The PDK used here is ASAP7 with modified .lib files: the timing, capacitance and power values were changed, while the .lef, .gds and wire RC files are unchanged. All results below are for the modified .lib, and differ from what the original PDK gives.

<file path="src/rtl/fetch_unit.sv">
// fetch_unit: instruction fetch stage feeding the decoder.
// Issues sequential PCs to imem, queues returned words, handles redirects.
// Ports:
//   clk, rst_n                    clock, async active-low reset
//   imem_req_valid/ready, addr    request channel (addr = fetch PC)
//   imem_rsp_valid, rsp_data      in-order responses, one per accepted request
//   redirect_valid, redirect_pc   taken branch/jump, flushes the stage
//   out_valid/ready, instr, pc    {instr, pc} handshake to the decoder
module fetch_unit #(
    parameter logic [31:0] RESET_PC = 32'h0000_0000,
    parameter int unsigned DEPTH    = 2
) (
    input  logic        clk,
    input  logic        rst_n,
    output logic        imem_req_valid,
    input  logic        imem_req_ready,
    output logic [31:0] imem_addr,
    input  logic        imem_rsp_valid,
    input  logic [31:0] imem_rsp_data,
    input  logic        redirect_valid,
    input  logic [31:0] redirect_pc,
    output logic        out_valid,
    input  logic        out_ready,
    output logic [31:0] out_instr,
    output logic [31:0] out_pc
);

    localparam int unsigned AW = $clog2(DEPTH);
    localparam int unsigned CW = AW + 1;

    typedef logic [CW-1:0] cnt_t;
    typedef logic [AW-1:0] ptr_t;

    localparam cnt_t DEPTH_C = cnt_t'(DEPTH);

    logic        run_q;
    logic [31:0] fetch_pc_q, fetch_pc_d;
    logic [31:0] rsp_pc_q, rsp_pc_d;
    cnt_t        count_q, count_d;
    cnt_t        outst_q, outst_d;
    cnt_t        discard_q, discard_d;
    ptr_t        rd_ptr_q, rd_ptr_d;
    ptr_t        wr_ptr_q, wr_ptr_d;
    logic [31:0] instr_q [DEPTH];
    logic [31:0] pc_q    [DEPTH];

    logic        req_fire;
    logic        rsp_ok;
    logic        rsp_drop;
    logic        push;
    logic        pop;
    cnt_t        outst_rsp;
    logic [CW:0] credit_used;
    logic [31:0] target_pc;
    logic        unused_redirect_lsbs;

    assign unused_redirect_lsbs = ^redirect_pc[1:0];
    assign target_pc = {redirect_pc[31:2], 2'b00};

    // Queued words plus words still in flight must fit in the FIFO,
    // so a response can always be pushed without checking for full.
    assign credit_used    = {1'b0, count_q} + {1'b0, outst_q};
    assign imem_req_valid = run_q && !redirect_valid
                          && (credit_used < {1'b0, DEPTH_C});
    assign imem_addr      = fetch_pc_q;
    assign req_fire       = imem_req_valid && imem_req_ready;

    // A response with nothing outstanding is a protocol error: ignored.
    assign rsp_ok   = imem_rsp_valid && (outst_q != '0);
    assign rsp_drop = rsp_ok && (discard_q != '0);
    assign push     = rsp_ok && !rsp_drop && !redirect_valid;

    assign out_valid = (count_q != '0) && !redirect_valid;
    assign pop       = out_valid && out_ready;
    assign out_instr = instr_q[rd_ptr_q];
    assign out_pc    = pc_q[rd_ptr_q];

    assign outst_rsp = outst_q - cnt_t'(rsp_ok);

    always_comb begin
        fetch_pc_d = fetch_pc_q;
        rsp_pc_d   = rsp_pc_q;
        rd_ptr_d   = rd_ptr_q;
        wr_ptr_d   = wr_ptr_q;
        outst_d    = outst_rsp + cnt_t'(req_fire);
        discard_d  = discard_q - cnt_t'(rsp_drop);
        count_d    = count_q + cnt_t'(push) - cnt_t'(pop);
        if (req_fire) begin
            fetch_pc_d = fetch_pc_q + 32'd4;
        end
        if (push) begin
            rsp_pc_d = rsp_pc_q + 32'd4;
            wr_ptr_d = wr_ptr_q + ptr_t'(1);
        end
        if (pop) begin
            rd_ptr_d = rd_ptr_q + ptr_t'(1);
        end
        if (redirect_valid) begin
            fetch_pc_d = target_pc;
            rsp_pc_d   = target_pc;
            count_d    = '0;
            rd_ptr_d   = wr_ptr_q;
            wr_ptr_d   = wr_ptr_q;
            // outstanding counts every word in flight, including ones
            // already marked for discard, so after a redirect all of
            // them are stale: discard becomes the whole in-flight count.
            discard_d  = outst_rsp;
        end
    end

    always_ff @(posedge clk or negedge rst_n) begin
        if (!rst_n) begin
            run_q      <= 1'b0;
            fetch_pc_q <= RESET_PC;
            rsp_pc_q   <= RESET_PC;
            count_q    <= '0;
            outst_q    <= '0;
            discard_q  <= '0;
            rd_ptr_q   <= '0;
            wr_ptr_q   <= '0;
        end else begin
            run_q      <= 1'b1;
            fetch_pc_q <= fetch_pc_d;
            rsp_pc_q   <= rsp_pc_d;
            count_q    <= count_d;
            outst_q    <= outst_d;
            discard_q  <= discard_d;
            rd_ptr_q   <= rd_ptr_d;
            wr_ptr_q   <= wr_ptr_d;
        end
    end

    always_ff @(posedge clk or negedge rst_n) begin
        if (!rst_n) begin
            for (int i = 0; i < int'(DEPTH); i++) begin
                instr_q[i] <= '0;
                pc_q[i]    <= RESET_PC;
            end
        end else if (push) begin
            instr_q[wr_ptr_q] <= imem_rsp_data;
            pc_q[wr_ptr_q]    <= rsp_pc_q;
        end
    end

endmodule

</file>
<file path="config.mk">
export PLATFORM = asap7
export DESIGN_NAME = fetch_unit
export DESIGN_NICKNAME = d
export VERILOG_FILES = /design/src/rtl/fetch_unit.sv
export SDC_FILE = /design/constraint.sdc
export NUM_CORES = 1
export LEC_CHECK = 0
export ABC_AREA = 1
export BC_NLDM_LIB_FILES = /design/modified/asap7sc7p5t_AO_RVT_FF_nldm_211120.lib /design/modified/asap7sc7p5t_INVBUF_RVT_FF_nldm_220122.lib /design/modified/asap7sc7p5t_OA_RVT_FF_nldm_211120.lib /design/modified/asap7sc7p5t_SIMPLE_RVT_FF_nldm_211120.lib /design/modified/asap7sc7p5t_SEQ_RVT_FF_nldm_220123.lib
export BUFFER_PORTS_ARGS = -buffer_cell BUFx2_ASAP7_75t_R
export CORE_MARGIN = 2
export CORE_UTILIZATION = 59
export CORNER = BC
export DETAILED_ROUTE_END_ITERATION = 8
export PLACE_DENSITY = 0.92
export SYNTH_ARGS = -nofsm -noshare
export SYNTH_HDL_FRONTEND = slang
export SYNTH_SLANG_ARGS = --single-unit
</file>
<file path="constraint.sdc">
# times in ps, capacitances in fF
create_clock -name clk -period 335 [get_ports clk]
set_clock_uncertainty 10 [all_clocks]
set_input_delay 33.5 -clock clk [delete_from_list [all_inputs] [get_ports clk]]
set_output_delay 33.5 -clock clk [all_outputs]
set_load 2 [all_outputs]
</file>
<file path="asap7_excerpts/config.mk">
# Some lines of asap7/config.mk
# The design's config.mk overrides what is set with ?=.
export DONT_USE_CELLS          = *x1p*_ASAP7* *xp*_ASAP7*
export DONT_USE_CELLS          += SDF* ICG*
export PLACE_DENSITY ?= 0.60
export MIN_ROUTING_LAYER       ?= M2
export MIN_CLK_ROUTING_LAYER   ?= M4
export MAX_ROUTING_LAYER       ?= M7
</file>
<file path="asap7_excerpts/tech.lef">
# Some lines of asap7/lef/asap7_tech_1x_201209.lef
LAYER M1
  TYPE ROUTING ;
  DIRECTION VERTICAL ;
  PITCH 0.036 ;
  WIDTH 0.018 ;
END M1
LAYER M2
  TYPE ROUTING ;
  DIRECTION HORIZONTAL ;
  WIDTH 0.018 ;
  PITCH 0.045 0.036 ;
END M2
LAYER M3
  TYPE ROUTING ;
  DIRECTION VERTICAL ;
  PITCH 0.036 ;
  WIDTH 0.018 ;
END M3
LAYER M4
  TYPE ROUTING ;
  DIRECTION HORIZONTAL ;
  PITCH 0.048 ;
  WIDTH 0.024 ;
END M4
LAYER M5
  TYPE ROUTING ;
  DIRECTION VERTICAL ;
  PITCH 0.048 ;
  WIDTH 0.024 ;
END M5
LAYER M6
  TYPE ROUTING ;
  DIRECTION HORIZONTAL ;
  PITCH 0.064 ;
  WIDTH 0.032 ;
END M6
LAYER M7
  TYPE ROUTING ;
  DIRECTION VERTICAL ;
  PITCH 0.064 ;
  WIDTH 0.032 ;
  TYPE ROUTING ;
  DIRECTION VERTICAL ;
END M7
# Some lines of asap7/lef/asap7sc7p5t_28_R_1x_220121a.lef
SITE asap7sc7p5t
  CLASS CORE ;
  SIZE 0.054 BY 0.270 ;
END asap7sc7p5t
</file>
<file path="asap7_excerpts/setRC.tcl">
# Some lines of asap7/setRC.tcl
# kohm/um and fF/um, for estimates until the routed wires are extracted.
set_layer_rc -layer M2 -resistance 4.62311E-02 -capacitance 1.84542E-01
set_layer_rc -layer M3 -resistance 3.63251E-02 -capacitance 1.53955E-01
set_layer_rc -layer M4 -resistance 2.03083E-02 -capacitance 1.89434E-01
set_layer_rc -layer M5 -resistance 1.93005E-02 -capacitance 1.71593E-01
set_layer_rc -layer M6 -resistance 1.18619E-02 -capacitance 1.76146E-01
set_layer_rc -layer M7 -resistance 1.25311E-02 -capacitance 1.47030E-01
set_wire_rc -signal -resistance 3.23151E-02 -capacitance 1.73323E-01
set_wire_rc -clock -resistance 5.13971E-02 -capacitance 1.44549E-01
</file>
<file path="asap7_excerpts/modified/cells.lib">
/* Modified .lib (not the original ASAP7 values) */
/* An excerpt, not the whole library; the values are the modified ones that the flow read. It holds,
   for a selection of cell families, the type with the most instances after synthesis of run 1. Some
   cells of the worst setup path after layout of run 1 are included. Delay tables are given for some
   arcs of that path, cut to the rows and columns near its slews and loads. Of an arc's conditions,
   only those that set its delay on the path are kept. Further tables are examples, with their first
   few index points only. All files have the units and conditions of the first. Everything else is
   left out. */
/* /design/modified/asap7sc7p5t_AO_RVT_FF_nldm_211120.lib (modified) */
library (asap7sc7p5t_AO_RVT_FF_nldm_211120) {
  delay_model : table_lookup;
  capacitive_load_unit (1,ff);
  leakage_power_unit : "1pW";
  time_unit : "1ps";
  voltage_unit : "1V";
  nom_voltage : 0.77;
  lu_table_template (delay_template_7x7_x1) {
    variable_1 : input_net_transition;
    variable_2 : total_output_net_capacitance;
  }
  power_lut_template (power_template_7x7_x1) {
    variable_1 : input_transition_time;
    variable_2 : total_output_net_capacitance;
  }
  cell (AO21x1_ASAP7_75t_R) {
    area : 0.08748;
    pin (Y) {
      direction : output;
      function : "(A1 * A2) + (B)";
      timing () {
        related_pin : "B";
        timing_sense : positive_unate;
        timing_type : combinational;
        when : "(!A1 * A2)";
        cell_fall (delay_template_7x7_x1) {
          index_1 ("10, 20");
          index_2 ("0.72, 1.44");
          values ( \
            "26.2441, 29.8052", \
            "29.6486, 33.245" \
          );
        }
      }
    }
    pin (A1) {
      direction : input;
      capacitance : 0.77501;
      rise_capacitance : 0.77501;
      fall_capacitance : 0.764496;
    }
    pin (A2) {
      direction : input;
      capacitance : 0.792716;
      rise_capacitance : 0.792716;
      fall_capacitance : 0.792501;
    }
    pin (B) {
      direction : input;
      capacitance : 0.793079;
      rise_capacitance : 0.783523;
      fall_capacitance : 0.793079;
    }
  }
  cell (AO21x2_ASAP7_75t_R) {
    area : 0.10206;
    leakage_power () {
      value : 165.094;
    }
    pin (Y) {
      direction : output;
      function : "(A1 * A2) + (B)";
      internal_power () {
        related_pin : "B";
        when : "(!A1 * !A2)";
        rise_power (power_template_7x7_x1) {
          index_1 ("5, 10");
          index_2 ("1.44, 2.88, 5.76");
          values ( \
            "0.169237, 0.17771, 0.186646", \
            "0.160663, 0.167176, 0.177339" \
          );
        }
      }
    }
    pin (A1) {
      direction : input;
      capacitance : 0.774544;
      rise_capacitance : 0.774544;
      fall_capacitance : 0.766134;
    }
    pin (A2) {
      direction : input;
      capacitance : 0.794447;
      rise_capacitance : 0.794353;
      fall_capacitance : 0.794447;
    }
    pin (B) {
      direction : input;
      capacitance : 0.794764;
      rise_capacitance : 0.78577;
      fall_capacitance : 0.794764;
    }
  }
}
/* /design/modified/asap7sc7p5t_INVBUF_RVT_FF_nldm_220122.lib (modified) */
library (asap7sc7p5t_INVBUF_RVT_FF_nldm_211120) {
  lu_table_template (delay_template_7x7_x1) {
    variable_1 : input_net_transition;
    variable_2 : total_output_net_capacitance;
  }
  cell (BUFx2_ASAP7_75t_R) {
    area : 0.0729;
    leakage_power () {
      value : 155.692;
    }
    pin (Y) {
      direction : output;
      function : "A";
      timing () {
        related_pin : "A";
        timing_sense : positive_unate;
        timing_type : combinational;
        cell_fall (delay_template_7x7_x1) {
          index_1 ("10, 20");
          index_2 ("1.44, 2.88");
          values ( \
            "29.4647, 33.8004", \
            "35.5909, 39.9436" \
          );
        }
      }
    }
    pin (A) {
      direction : input;
      capacitance : 0.628976;
      rise_capacitance : 0.628976;
      fall_capacitance : 0.62861;
    }
  }
  cell (BUFx6f_ASAP7_75t_R) {
    area : 0.1458;
    pin (Y) {
      direction : output;
      function : "A";
      timing () {
        related_pin : "A";
        timing_sense : positive_unate;
        timing_type : combinational;
        cell_rise (delay_template_7x7_x1) {
          index_1 ("20, 40, 80");
          index_2 ("11.52, 23.04");
          values ( \
            "39.0524, 49.6868", \
            "46.0974, 56.7281", \
            "55.3265, 65.9738" \
          );
        }
      }
    }
    pin (A) {
      direction : input;
      capacitance : 1.45314;
      rise_capacitance : 1.45314;
      fall_capacitance : 1.44929;
    }
  }
  cell (INVx1_ASAP7_75t_R) {
    area : 0.04374;
    leakage_power () {
      value : 77.3004;
    }
    pin (Y) {
      direction : output;
      function : "!A";
      timing () {
        related_pin : "A";
        timing_sense : negative_unate;
        timing_type : combinational;
        cell_rise (delay_template_7x7_x1) {
          index_1 ("5, 10, 20");
          index_2 ("0.72, 1.44, 2.88");
          values ( \
            "5.86879, 8.10032, 12.47", \
            "7.5389, 10.0005, 14.3505", \
            "9.90243, 13.1722, 18.3247" \
          );
        }
      }
    }
    pin (A) {
      direction : input;
      capacitance : 0.943528;
      rise_capacitance : 0.943476;
      fall_capacitance : 0.943528;
    }
  }
}
/* /design/modified/asap7sc7p5t_OA_RVT_FF_nldm_211120.lib (modified) */
library (asap7sc7p5t_OA_RVT_FF_nldm_211120) {
  lu_table_template (delay_template_7x7_x1) {
    variable_1 : input_net_transition;
    variable_2 : total_output_net_capacitance;
  }
  cell (OAI21x1_ASAP7_75t_R) {
    area : 0.11664;
    leakage_power () {
      value : 141.025;
    }
    pin (Y) {
      direction : output;
      function : "(!A1 * !A2) + (!B)";
      timing () {
        related_pin : "A1";
        timing_sense : negative_unate;
        timing_type : combinational;
        cell_rise (delay_template_7x7_x1) {
          index_1 ("5, 10");
          index_2 ("0.72, 1.44, 2.88");
          values ( \
            "8.9202, 11.1618, 15.499", \
            "10.6815, 12.888, 17.2384" \
          );
        }
      }
    }
    pin (A1) {
      direction : input;
      capacitance : 1.68533;
      rise_capacitance : 1.68533;
      fall_capacitance : 1.66589;
    }
    pin (A2) {
      direction : input;
      capacitance : 1.46733;
      rise_capacitance : 1.46555;
      fall_capacitance : 1.46733;
    }
    pin (B) {
      direction : input;
      capacitance : 1.87529;
      rise_capacitance : 1.87445;
      fall_capacitance : 1.87529;
    }
  }
}
/* /design/modified/asap7sc7p5t_SIMPLE_RVT_FF_nldm_211120.lib (modified) */
library (asap7sc7p5t_SIMPLE_RVT_FF_nldm_250407) {
  lu_table_template (delay_template_7x7) {
    variable_1 : input_net_transition;
    variable_2 : total_output_net_capacitance;
  }
  power_lut_template (power_template_7x7) {
    variable_1 : input_transition_time;
    variable_2 : total_output_net_capacitance;
  }
  cell (AND2x2_ASAP7_75t_R) {
    area : 0.08748;
    cell_leakage_power : 240.354;
    leakage_power () {
      value : 240.354;
    }
    pin (Y) {
      direction : output;
      function : "(A * B)";
      timing () {
        related_pin : "A";
        timing_sense : positive_unate;
        timing_type : combinational;
        cell_rise (delay_template_7x7) {
          index_1 ("5, 10, 20");
          index_2 ("1.44, 2.88, 5.76");
          values ( \
            "15.5394, 18.2002, 22.7901", \
            "16.5766, 19.2349, 23.8187", \
            "18.4277, 21.1, 25.6975" \
          );
        }
      }
    }
    pin (A) {
      direction : input;
      capacitance : 0.63339;
      rise_capacitance : 0.63339;
      fall_capacitance : 0.620744;
    }
    pin (B) {
      direction : input;
      capacitance : 0.646252;
      rise_capacitance : 0.645276;
      fall_capacitance : 0.646252;
    }
  }
  cell (NOR2x1_ASAP7_75t_R) {
    area : 0.08748;
    cell_leakage_power : 59.6348;
    leakage_power () {
      value : 59.6348;
    }
    pin (Y) {
      direction : output;
      function : "(!A * !B)";
      timing () {
        related_pin : "A";
        timing_sense : negative_unate;
        timing_type : combinational;
        cell_fall (delay_template_7x7) {
          index_1 ("40, 80");
          index_2 ("0.72, 1.44, 2.88");
          values ( \
            "14.5547, 17.7111, 22.9389", \
            "18.965, 23.02, 29.9222" \
          );
        }
      }
      internal_power () {
        related_pin : "B";
        rise_power (power_template_7x7) {
          index_1 ("5, 10, 20");
          index_2 ("0.72, 1.44");
          values ( \
            "0.710988, 0.727419", \
            "0.69272, 0.706346", \
            "0.689492, 0.696405" \
          );
        }
      }
    }
    pin (A) {
      direction : input;
      capacitance : 1.05676;
      rise_capacitance : 1.02117;
      fall_capacitance : 1.05676;
    }
    pin (B) {
      direction : input;
      capacitance : 1.07106;
      rise_capacitance : 1.07106;
      fall_capacitance : 1.06916;
    }
  }
  cell (OR2x2_ASAP7_75t_R) {
    area : 0.08748;
    cell_leakage_power : 184.762;
    leakage_power () {
      value : 184.762;
    }
    pin (Y) {
      direction : output;
      function : "(A) + (B)";
      timing () {
        related_pin : "A";
        timing_sense : positive_unate;
        timing_type : combinational;
        cell_rise (delay_template_7x7) {
          index_1 ("5, 10, 20");
          index_2 ("1.44, 2.88");
          values ( \
            "15.4264, 17.9701", \
            "17.112, 19.6491", \
            "20.2888, 22.8258" \
          );
        }
      }
    }
    pin (A) {
      direction : input;
      capacitance : 0.734872;
      rise_capacitance : 0.718734;
      fall_capacitance : 0.734872;
    }
    pin (B) {
      direction : input;
      capacitance : 0.732214;
      rise_capacitance : 0.732214;
      fall_capacitance : 0.731483;
    }
  }
  cell (TIEHIx1_ASAP7_75t_R) {
    area : 0.04374;
    cell_leakage_power : 1.15889;
    leakage_power () {
      value : 1.15889;
    }
    pin (H) {
      direction : output;
      function : "1";
    }
  }
  cell (XOR2x2_ASAP7_75t_R) {
    area : 0.16038;
    cell_leakage_power : 268.124;
    leakage_power () {
      value : 268.124;
    }
    pin (Y) {
      direction : output;
      function : "(A * !B) + (!A * B)";
      timing () {
        related_pin : "A";
        timing_sense : non_unate;
        timing_type : combinational;
        cell_rise (delay_template_7x7) {
          index_1 ("5, 10, 20");
          index_2 ("1.44, 2.88");
          values ( \
            "36.6146, 40.7124", \
            "38.9404, 43.0448", \
            "42.9853, 47.0931" \
          );
        }
      }
    }
    pin (A) {
      direction : input;
      capacitance : 1.43399;
      rise_capacitance : 1.32296;
      fall_capacitance : 1.43399;
    }
    pin (B) {
      direction : input;
      capacitance : 1.55771;
      rise_capacitance : 1.55771;
      fall_capacitance : 1.54829;
    }
  }
}
/* /design/modified/asap7sc7p5t_SEQ_RVT_FF_nldm_220123.lib (modified) */
library (asap7sc7p5t_SEQ_RVT_FF_nldm_220123) {
  lu_table_template (delay_template_7x7) {
    variable_1 : input_net_transition;
    variable_2 : total_output_net_capacitance;
  }
  power_lut_template (passive_power_template_7x1) {
    variable_1 : input_transition_time;
  }
  cell (DFFASRHQNx1_ASAP7_75t_R) {
    area : 0.37908;
    leakage_power () {
      value : 310.794;
    }
    pin (QN) {
      direction : output;
      function : "IQN";
      timing () {
        related_pin : "CLK";
        timing_sense : non_unate;
        timing_type : rising_edge;
        cell_rise (delay_template_7x7) {
          index_1 ("10, 20, 40, 80");
          index_2 ("1.44, 2.88, 5.76");
          values ( \
            "68.4616, 77.9684, 93.7403", \
            "72.876, 82.382, 98.1588", \
            "79.2765, 88.7851, 104.561", \
            "87.6712, 97.1739, 112.94" \
          );
        }
      }
    }
    pin (CLK) {
      direction : input;
      capacitance : 0.719507;
      rise_capacitance : 0.719507;
      fall_capacitance : 0.71923;
      internal_power () {
        when : "(!D * !RESETN * !SETN * !QN)";
        rise_power (passive_power_template_7x1) {
          index_1 ("5, 10");
          values ( \
            "0.351225, 0.346143" \
          );
        }
      }
    }
    pin (D) {
      direction : input;
      capacitance : 0.891503;
      rise_capacitance : 0.891503;
      fall_capacitance : 0.887331;
    }
    pin (RESETN) {
      direction : input;
      capacitance : 1.14816;
      rise_capacitance : 1.14816;
      fall_capacitance : 1.14443;
    }
    pin (SETN) {
      direction : input;
      capacitance : 1.66518;
      rise_capacitance : 1.66182;
      fall_capacitance : 1.66518;
    }
    ff (IQN,IQNN) {
      clear : "!SETN";
      clocked_on : "CLK";
      next_state : "!D";
      preset : "!RESETN";
    }
  }
}
</file>
(results with the modified .lib)
Cells and area after synthesis of run 1, for the excerpt's cell types
- cells by type (cell type ; count ; area (um^2)):
    NOR2x1 ; 276 ; 24.144
    DFFASRHQNx1 ; 193 ; 73.162
    INVx1 ; 163 ; 7.130
    AND2x2 ; 137 ; 11.985
    AO21x2 ; 120 ; 12.247
    AO21x1 ; 81 ; 7.086
    OAI21x1 ; 76 ; 8.865
    BUFx2 ; 23 ; 1.677
    XOR2x2 ; 10 ; 1.604
    BUFx6f ; 7 ; 1.021
    OR2x2 ; 2 ; 0.175
    TIEHIx1 ; 1 ; 0.044
    types not in the excerpt (16) ; 159 ; 18.852
    all cells ; 1248 ; 167.991

Slew, load and delay along the final worst setup path of run 1
Loads are pin plus wire capacitance. Wire resistance can move a delay away from a plain table lookup.
- kind: register -> output
- launch clock arrival: 141.5 ps
- arc by arc (cell type ; timing arc ; edge in and out ; wire delay to the input (ps) ; input slew (ps) ; output load (fF) ; cell delay (ps)):
    DFFASRHQNx1 ; CLK->QN ; rise->rise ; 0.0 ; 34.3 ; 2.27 ; 82.9
    BUFx6f ; A->Y ; rise->rise ; 0.1 ; 38.7 ; 19.50 ; 50.3
    BUFx6f ; A->Y ; rise->rise ; 4.8 ; 52.1 ; 15.36 ; 50.7
    NOR2x1 ; A->Y ; rise->fall ; 5.1 ; 43.6 ; 1.37 ; 17.8
    AO21x1 ; B->Y ; fall->fall ; 0.2 ; 19.5 ; 0.90 ; 30.3
    BUFx2 ; A->Y ; fall->fall ; 0.1 ; 14.3 ; 2.69 ; 35.6
- arrival time: 420.1 ps
- required time: 291.5 ps
- slack: -128.6 ps

(results with the modified .lib)
==> key figures, run 1 <==
Synth
  – Synth Instances: 1248
  – Seq/Total Area, Yosys: 43.6%
  – Post-synth ARST share: 100%
  – Post-synthesis adder-cell area fraction: 0%
  – Netlist cell types: 28
  – XOR/XNOR Fraction of Synth Area: 0.955%
  – Largest area contributor in the netlist: DFFASRHQNx1
  – Yosys reg bits: 193
  – Top_reg_cell synth: DFFASRHQNx1
  – Main combinational cell family by area after synthesis: simple AND/OR/NAND/NOR gates
  – Yosys warns: 1
  – Post-synthesis area per instance: 0.135 um2
  – Compound-Gate Fraction of Synth Area: 21.2%
  – Simple-Gate Fraction of Synth Area: 25.2%
  – Area share of the largest cell type after synthesis: 43.6%
  – Cell Area, Synth: 168 um2
  – Ranking of synthesized cells by area: DFFASRHQNx1 (44%), NOR2x1 (14%), AO21x2 (7.3%), AND2x2 (7.1%), OAI21x1 (5.3%)

Placed design
  – I/O Buffers: 161
  – GP Congestion: 0.578
  – DP HPWL: 2.83 mm
  – Dpl cells: 1715
  – Dpl ws: 5.28 ps

Critical path
  – CP Capture Type: output pin
  – WP data arrival: 420 ps
  – CP Launch Type: flop
  – Peak fanout along the critical path: 15
  – Critical path class: flop to output pin
  – Required @ worst endpoint: 292 ps

Cells and area
  – Area of the multi-input gates: 80.0 um2
  – Antenna diodes: 0
  – Layout area overhead: 33.9%
  – Commonest non-fill, non-tap cell in the layout: BUFx2
  – Final #Nets: 2022
  – Share of layout cells above drive strength 1: 44.6%
  – Most frequent cells in the layout: BUFx2 (386), NOR2x1 (274), TIEHIx1 (194)
  – Register area: 73.2 um2
  – Filler cells: 934
  – Post-route insts no fill: 2086

STA
  – Hold WS: 5.35 ps
  – Slew Limit Fails: 0
  – Worst Max-Slew Pin Slew: 163 ps
  – Setup TNS: -7512 ps
  – Finish-stage setup viols: 67
  – RSZ-0062 raised after global routing: yes
  – Fmax: 2.16 GHz
  – Final hold violation count: 0
  – Min cycle time layout: 464 ps
  – Final Cycle Share: 138%
  – Final setup margin: -129 ps
  – Slew headroom: 49.1%

Power and ir drop
  – Leakage: 205 nW
  – PwrDens: 21400 nW/um2
  – Total Power: 4.81 mW
  – Maximum vdd ir drop: 9.34 mV

Die
  – Initial core utilization: 60.7%
  – Vert. Die Dim: 20.9 um
  – Row count: 61
  – IO Pins: 168
  – CORE AREA: 277 um2
  – Die span in x: 20.9 um
  – Die ar.: 436 um2

Clock tree
  – Root Driver: BUFx4
  – CTS sink cnt: 193
  – CTS tree: done
  – CTS buffer count: 17
  – Clock Latency Late Sink: 144 ps
  – Clk buf depth: 2
  – H-tree depth: 4
  – CTS clk-pin slew, worst paths: 35 ps

GRT
  – Vias in the first global route: 13292
  – Tot GR Track Use: 12.4%
  – GRT Residual Overflow: 0
  – Global-route wire length before repair: 6.99 mm
  – Largest net degree at the start of global routing: 48

Routing
  – Via density per instance: 6.93
  – Detailed-route via count: 14457
  – Final WL: 4.83 mm
  – Drt pass-1 iters: 4
  – DRC: 0
  – DRT iter0 DRCs: 331
  – WL per Instance: 2.32 um
  – Antenna viol nets, final: 0

Run status
  – Violated checks: setup timing
  – Outcome: finished with violations

Worst hold path
  – HP Class: input port to flop

Flow run
  – Max-cap violations: 0
## metal layers
layer | track usage, % | vias up | wire, um | part of all wire [%]
M1 | - | 5143 | - | -
M2 | 25.0 | 7631 | 1320 | 27
M3 | 27.4 | 1449 | 2520 | 52
M4 | 4.43 | 230 | 749 | 16
M5 | 3.50 | 2 | 238 | 4.9
M6 | 0.0556 | 2 | 2 | 0.041
M7 | 0.0649 | - | 2 | 0.041
## synth_stat cells (2+ instances only)
master,instances
NOR2x1,276
DFFASRHQNx1,193
INVx1,163
AND2x2,137
AO21x2,120
AO21x1,81
OAI21x1,76
AOI21x1,50
AND3x1,47
BUFx2,23
BUFx3,18
BUFx12f,14
XOR2x2,10
OA21x2,9
BUFx6f,7
NOR3x1,6
AND4x1,4
AOI211x1,2
OR2x2,2
OR3x1,2
## cell families (layout without fill, tap and decap cells)
| group | Yosys count | after routing |
|---|---|---|
| and+or+nand+nor | 476 | 476 |
| AOI/OAI and AO/OA | 340 | 340 |
| buffers and inverters | 227 | 747 |
| DFF | 193 | 193 |
| xor gates and xnor gates | 10 | 10 |
| other | 2 | 198 |
## registers in the layout (all words and copies together) (netlist names)
signal	count
count_q	2
discard_q	2
imem_addr	30
instr_q	64
outst_q	2
pc_q	60
rd_ptr_q	1
rsp_pc_q	30
run_q	1
wr_ptr_q	1
## per-stage QoR
step / util (%) / cell area, um2
floorplan: - / 177
detailed placement: 69.0 / 191
CTS: 79.9 / 221
finish: 81.3 / 225
global route: 81.3 / 225
global placement: 69.0 / 191
## worst paths after layout
kind	end	slack [ps]	startpoint	cells after the start
min	count_q[0]	5	out_ready	9
max	out_instr[8]	-129	rd_ptr_q	5
min reg2reg	instr_q[28]	77	instr_q[28]	2
min in group asynchronous	pc_q[35]	8	rst_n	5
max reg2reg	instr_q[46]	-0.1	outst_q[1]	5
max in group asynchronous	outst_q[0]	221	rst_n	5
## timing repair
item                                    4_1_cts  5_1_grt
pin swaps                                     4        1
gates cloned                                  0        5
endpoints found under the setup margin       95      137
hold buffers                                266        1
setup buffers                                47       21
endpoints found under the hold margin       335        5
## critical path: stages (launching register included)
cell         delay (ps)
DFFASRHQNx1          83
BUFx6f               50
BUFx6f               51
NOR2x1               18
AO21x1               30
BUFx2                36
## layout make-up
class                           instances  share of cell area [%]
Multi-Input combinational cell        826                    35.5
Sequential cell                       193                    32.5
Timing Repair Buffer                  552                    20.7
Tie cell                              198                    3.85
Inverter                              164                    3.23
Clock buffer                           22                    2.05
Tap cell                              122                    1.58
Clock inverter                          9                   0.467
## power by group
group | switching, mW | internal, mW | total, mW
combinational | 1.22 | 1.07 | 2.29
clock | 0.442 | 0.354 | 0.795
sequential | 0.328 | 1.40 | 1.73
(Power assumes the default switching activity.)
==> inputs of run 2 (changes only) <==
- BUFFER_PORTS_ARGS: -buffer_cell BUFx2_ASAP7_75t_R -> -buffer_cell BUFx3_ASAP7_75t_R
(results with the modified .lib)
==> run 2 against run 1 <==
Compared with the run above: clock-buffer cell count grew 1; hold slack lost 1.4 ps; sequential power is essentially flat; setup slack gained 3.0 ps; critical path depth shrank 1; critical path type unchanged; the run still ends with setup timing unresolved; clock power is essentially flat; critical endpoint is now out_pc[26].
==> key figures, run 2 (same netlist as run 1, synthesis figures left out) <==
Run status
  – Outcome: finished with violations
  – Violated checks: setup timing

Routing
  – WL per Instance: 2.37 um
  – Drt pass-1 iters: 4
  – DRT iter0 DRCs: 347
  – Wire length on M4: 764 um
  – DRC: 0
  – M3 wire length: 2.59 mm
  – Via density per instance: 6.97
  – Detailed-route via count: 14585
  – M2 wire length: 1.36 mm
  – Final WL: 4.97 mm
  – Antenna viol nets, final: 0

Cells and area
  – Layout area overhead: 34.9%
  – Most frequent cells in the layout: BUFx2 (276), NOR2x1 (275), BUFx3 (245)
  – Antenna diodes: 0
  – Commonest non-fill, non-tap cell in the layout: BUFx2
  – Filler cells: 966
  – Share of layout cells above drive strength 1: 44.7%
  – Layout Utilization: 81.9%
  – Largest registers: instr_q x64, pc_q x60
  – Final #Nets: 2030
  – Max reg flops: 64
  – Biggest register: instr_q

Die
  – Vert. Die Dim: 20.9 um
  – Die span in x: 20.9 um
  – Row count: 61
  – Die ar.: 436 um2
  – Initial core utilization: 60.7%
  – CORE AREA: 277 um2
  – IO Pins: 168

Worst hold path
  – Min-Delay Endpoint: count_q[0]
  – WHS Path Cells: 9
  – Worst hold path startpoint: out_ready
  – HP Class: input port to flop

Clock tree
  – H-tree depth: 4
  – CTS tree: done
  – Clock Latency Late Sink: 144 ps
  – Root Driver: BUFx4
  – CTS buffer count: 17
  – CTS clk-pin slew, worst paths: 33 ps
  – Clk buf depth: 2
  – CTS sink cnt: 193

Critical path
  – Peak fanout along the critical path: 19
  – Worst r2r src: outst_q[0]
  – WP data arrival: 417 ps
  – Worst r2r path cells: 5
  – Reg-to-reg endpoint: instr_q[45]
  – Critical path class: flop to output pin
  – CP Launch Type: flop
  – Setup slack, reg-to-reg: -9 ps
  – CP Capture Type: output pin
  – Required @ worst endpoint: 292 ps

STA
  – RSZ-0062 raised after global routing: yes
  – Final hold violation count: 0
  – Min cycle time layout: 461 ps
  – Final setup margin: -126 ps
  – Worst Max-Slew Pin Slew: 192 ps
  – Slew headroom: 39.9%
  – Final Cycle Share: 137%
  – Finish-stage setup viols: 101
  – Fmax: 2.17 GHz
  – Slew Limit Fails: 0
  – Setup TNS: -7437 ps

Placed design
  – GP Congestion: 0.580
  – DP HPWL: 2.77 mm
  – I/O Buffers: 161

GRT
  – Tot GR Track Use: 12.9%
  – GRT Residual Overflow: 0
  – Largest net degree at the start of global routing: 60
  – Vias in the first global route: 13465
  – Global-route wire length before repair: 7.21 mm

Power and ir drop
  – PwrDens: 21600 nW/um2
  – Maximum vdd ir drop: 8.79 mV
  – Leakage: 208 nW

Flow run
  – Max-cap violations: 0
==> run 2: final cells by class <==
type / count / area, um2 / area share, %
multi-input cells: 827 / 80.0 / 35.3
flip-flops and latches: 193 / 73.2 / 32.3
repair buffers: 559 / 48.1 / 21.2
tie cells: 198 / 8.66 / 3.82
inverters: 164 / 7.28 / 3.21
clock buffers: 23 / 4.71 / 2.08
well taps: 122 / 3.56 / 1.57
clock inverters: 8 / 1.17 / 0.515
==> run 2: how the worst max path moves through the flow <==
stage                           from      endpoint  slack (ps)  cells after the start
after global routing        rd_ptr_q    out_pc[26]        -139                      4
final                       rd_ptr_q    out_pc[26]        -126                      4
after detailed placement  outst_q[0]  imem_addr[4]           4                      7
after floorplan           outst_q[0]      pc_q[11]          15                      7
after CTS                   rd_ptr_q    out_pc[26]        -124                      4
after global placement    outst_q[0]  imem_addr[4]           6                      7
==> run 2: power breakdown <==
group          internal (mW)  total (mW)  switching [mW]
combinational           1.13        2.36            1.23
clock                  0.357       0.794           0.437
sequential              1.40        1.73           0.331
==> run 2: worst max-delay path, cell delays in order, from the launching register on <==
cell and delay (ps):
DFFASRHQNx1 85, BUFx6f 53, BUFx6f 55, AO21x1 41
BUFx3 33
==> run 2: timing repair <==
| item | in CTS | in global routing |
|---|---|---|
| setup buffers | 45 | 27 |
| endpoints found under the setup margin | 95 | 158 |
| pin swaps | 1 | 3 |
| hold buffers | 276 | 0 |
| cloned | 1 | 3 |
| hold endpoints to repair | 335 | 0 |
==> run 2: through the flow <==
| stage | power, mW | worst slack [ps] | hold WS, ps | cells | area (um2) |
|---|---|---|---|---|---|
| floorplan | 3.34 | 15.2 | -4.05 | 1444 | 177 |
| global placement | 3.84 | 5.65 | 42.9 | 1711 | 192 |
| detailed placement | 3.88 | 3.80 | 42.3 | 1711 | 192 |
| CTS | 4.77 | -124 | 0.322 | 2064 | 223 |
| global route | 5.02 | -139 | 2.16 | 2094 | 227 |
| finish | 4.89 | -126 | 3.91 | 2094 | 227 |
==> run 2: layer usage <==
layer	vias to the layer above	share of wire (%)	track usage [%]
M5	5	4.9	3.44
M1	5160	-	-
M4	240	15	4.61
M3	1479	52	29.0
M6	0	0.10	0
M2	7701	27	25.6
M7	-	0	0
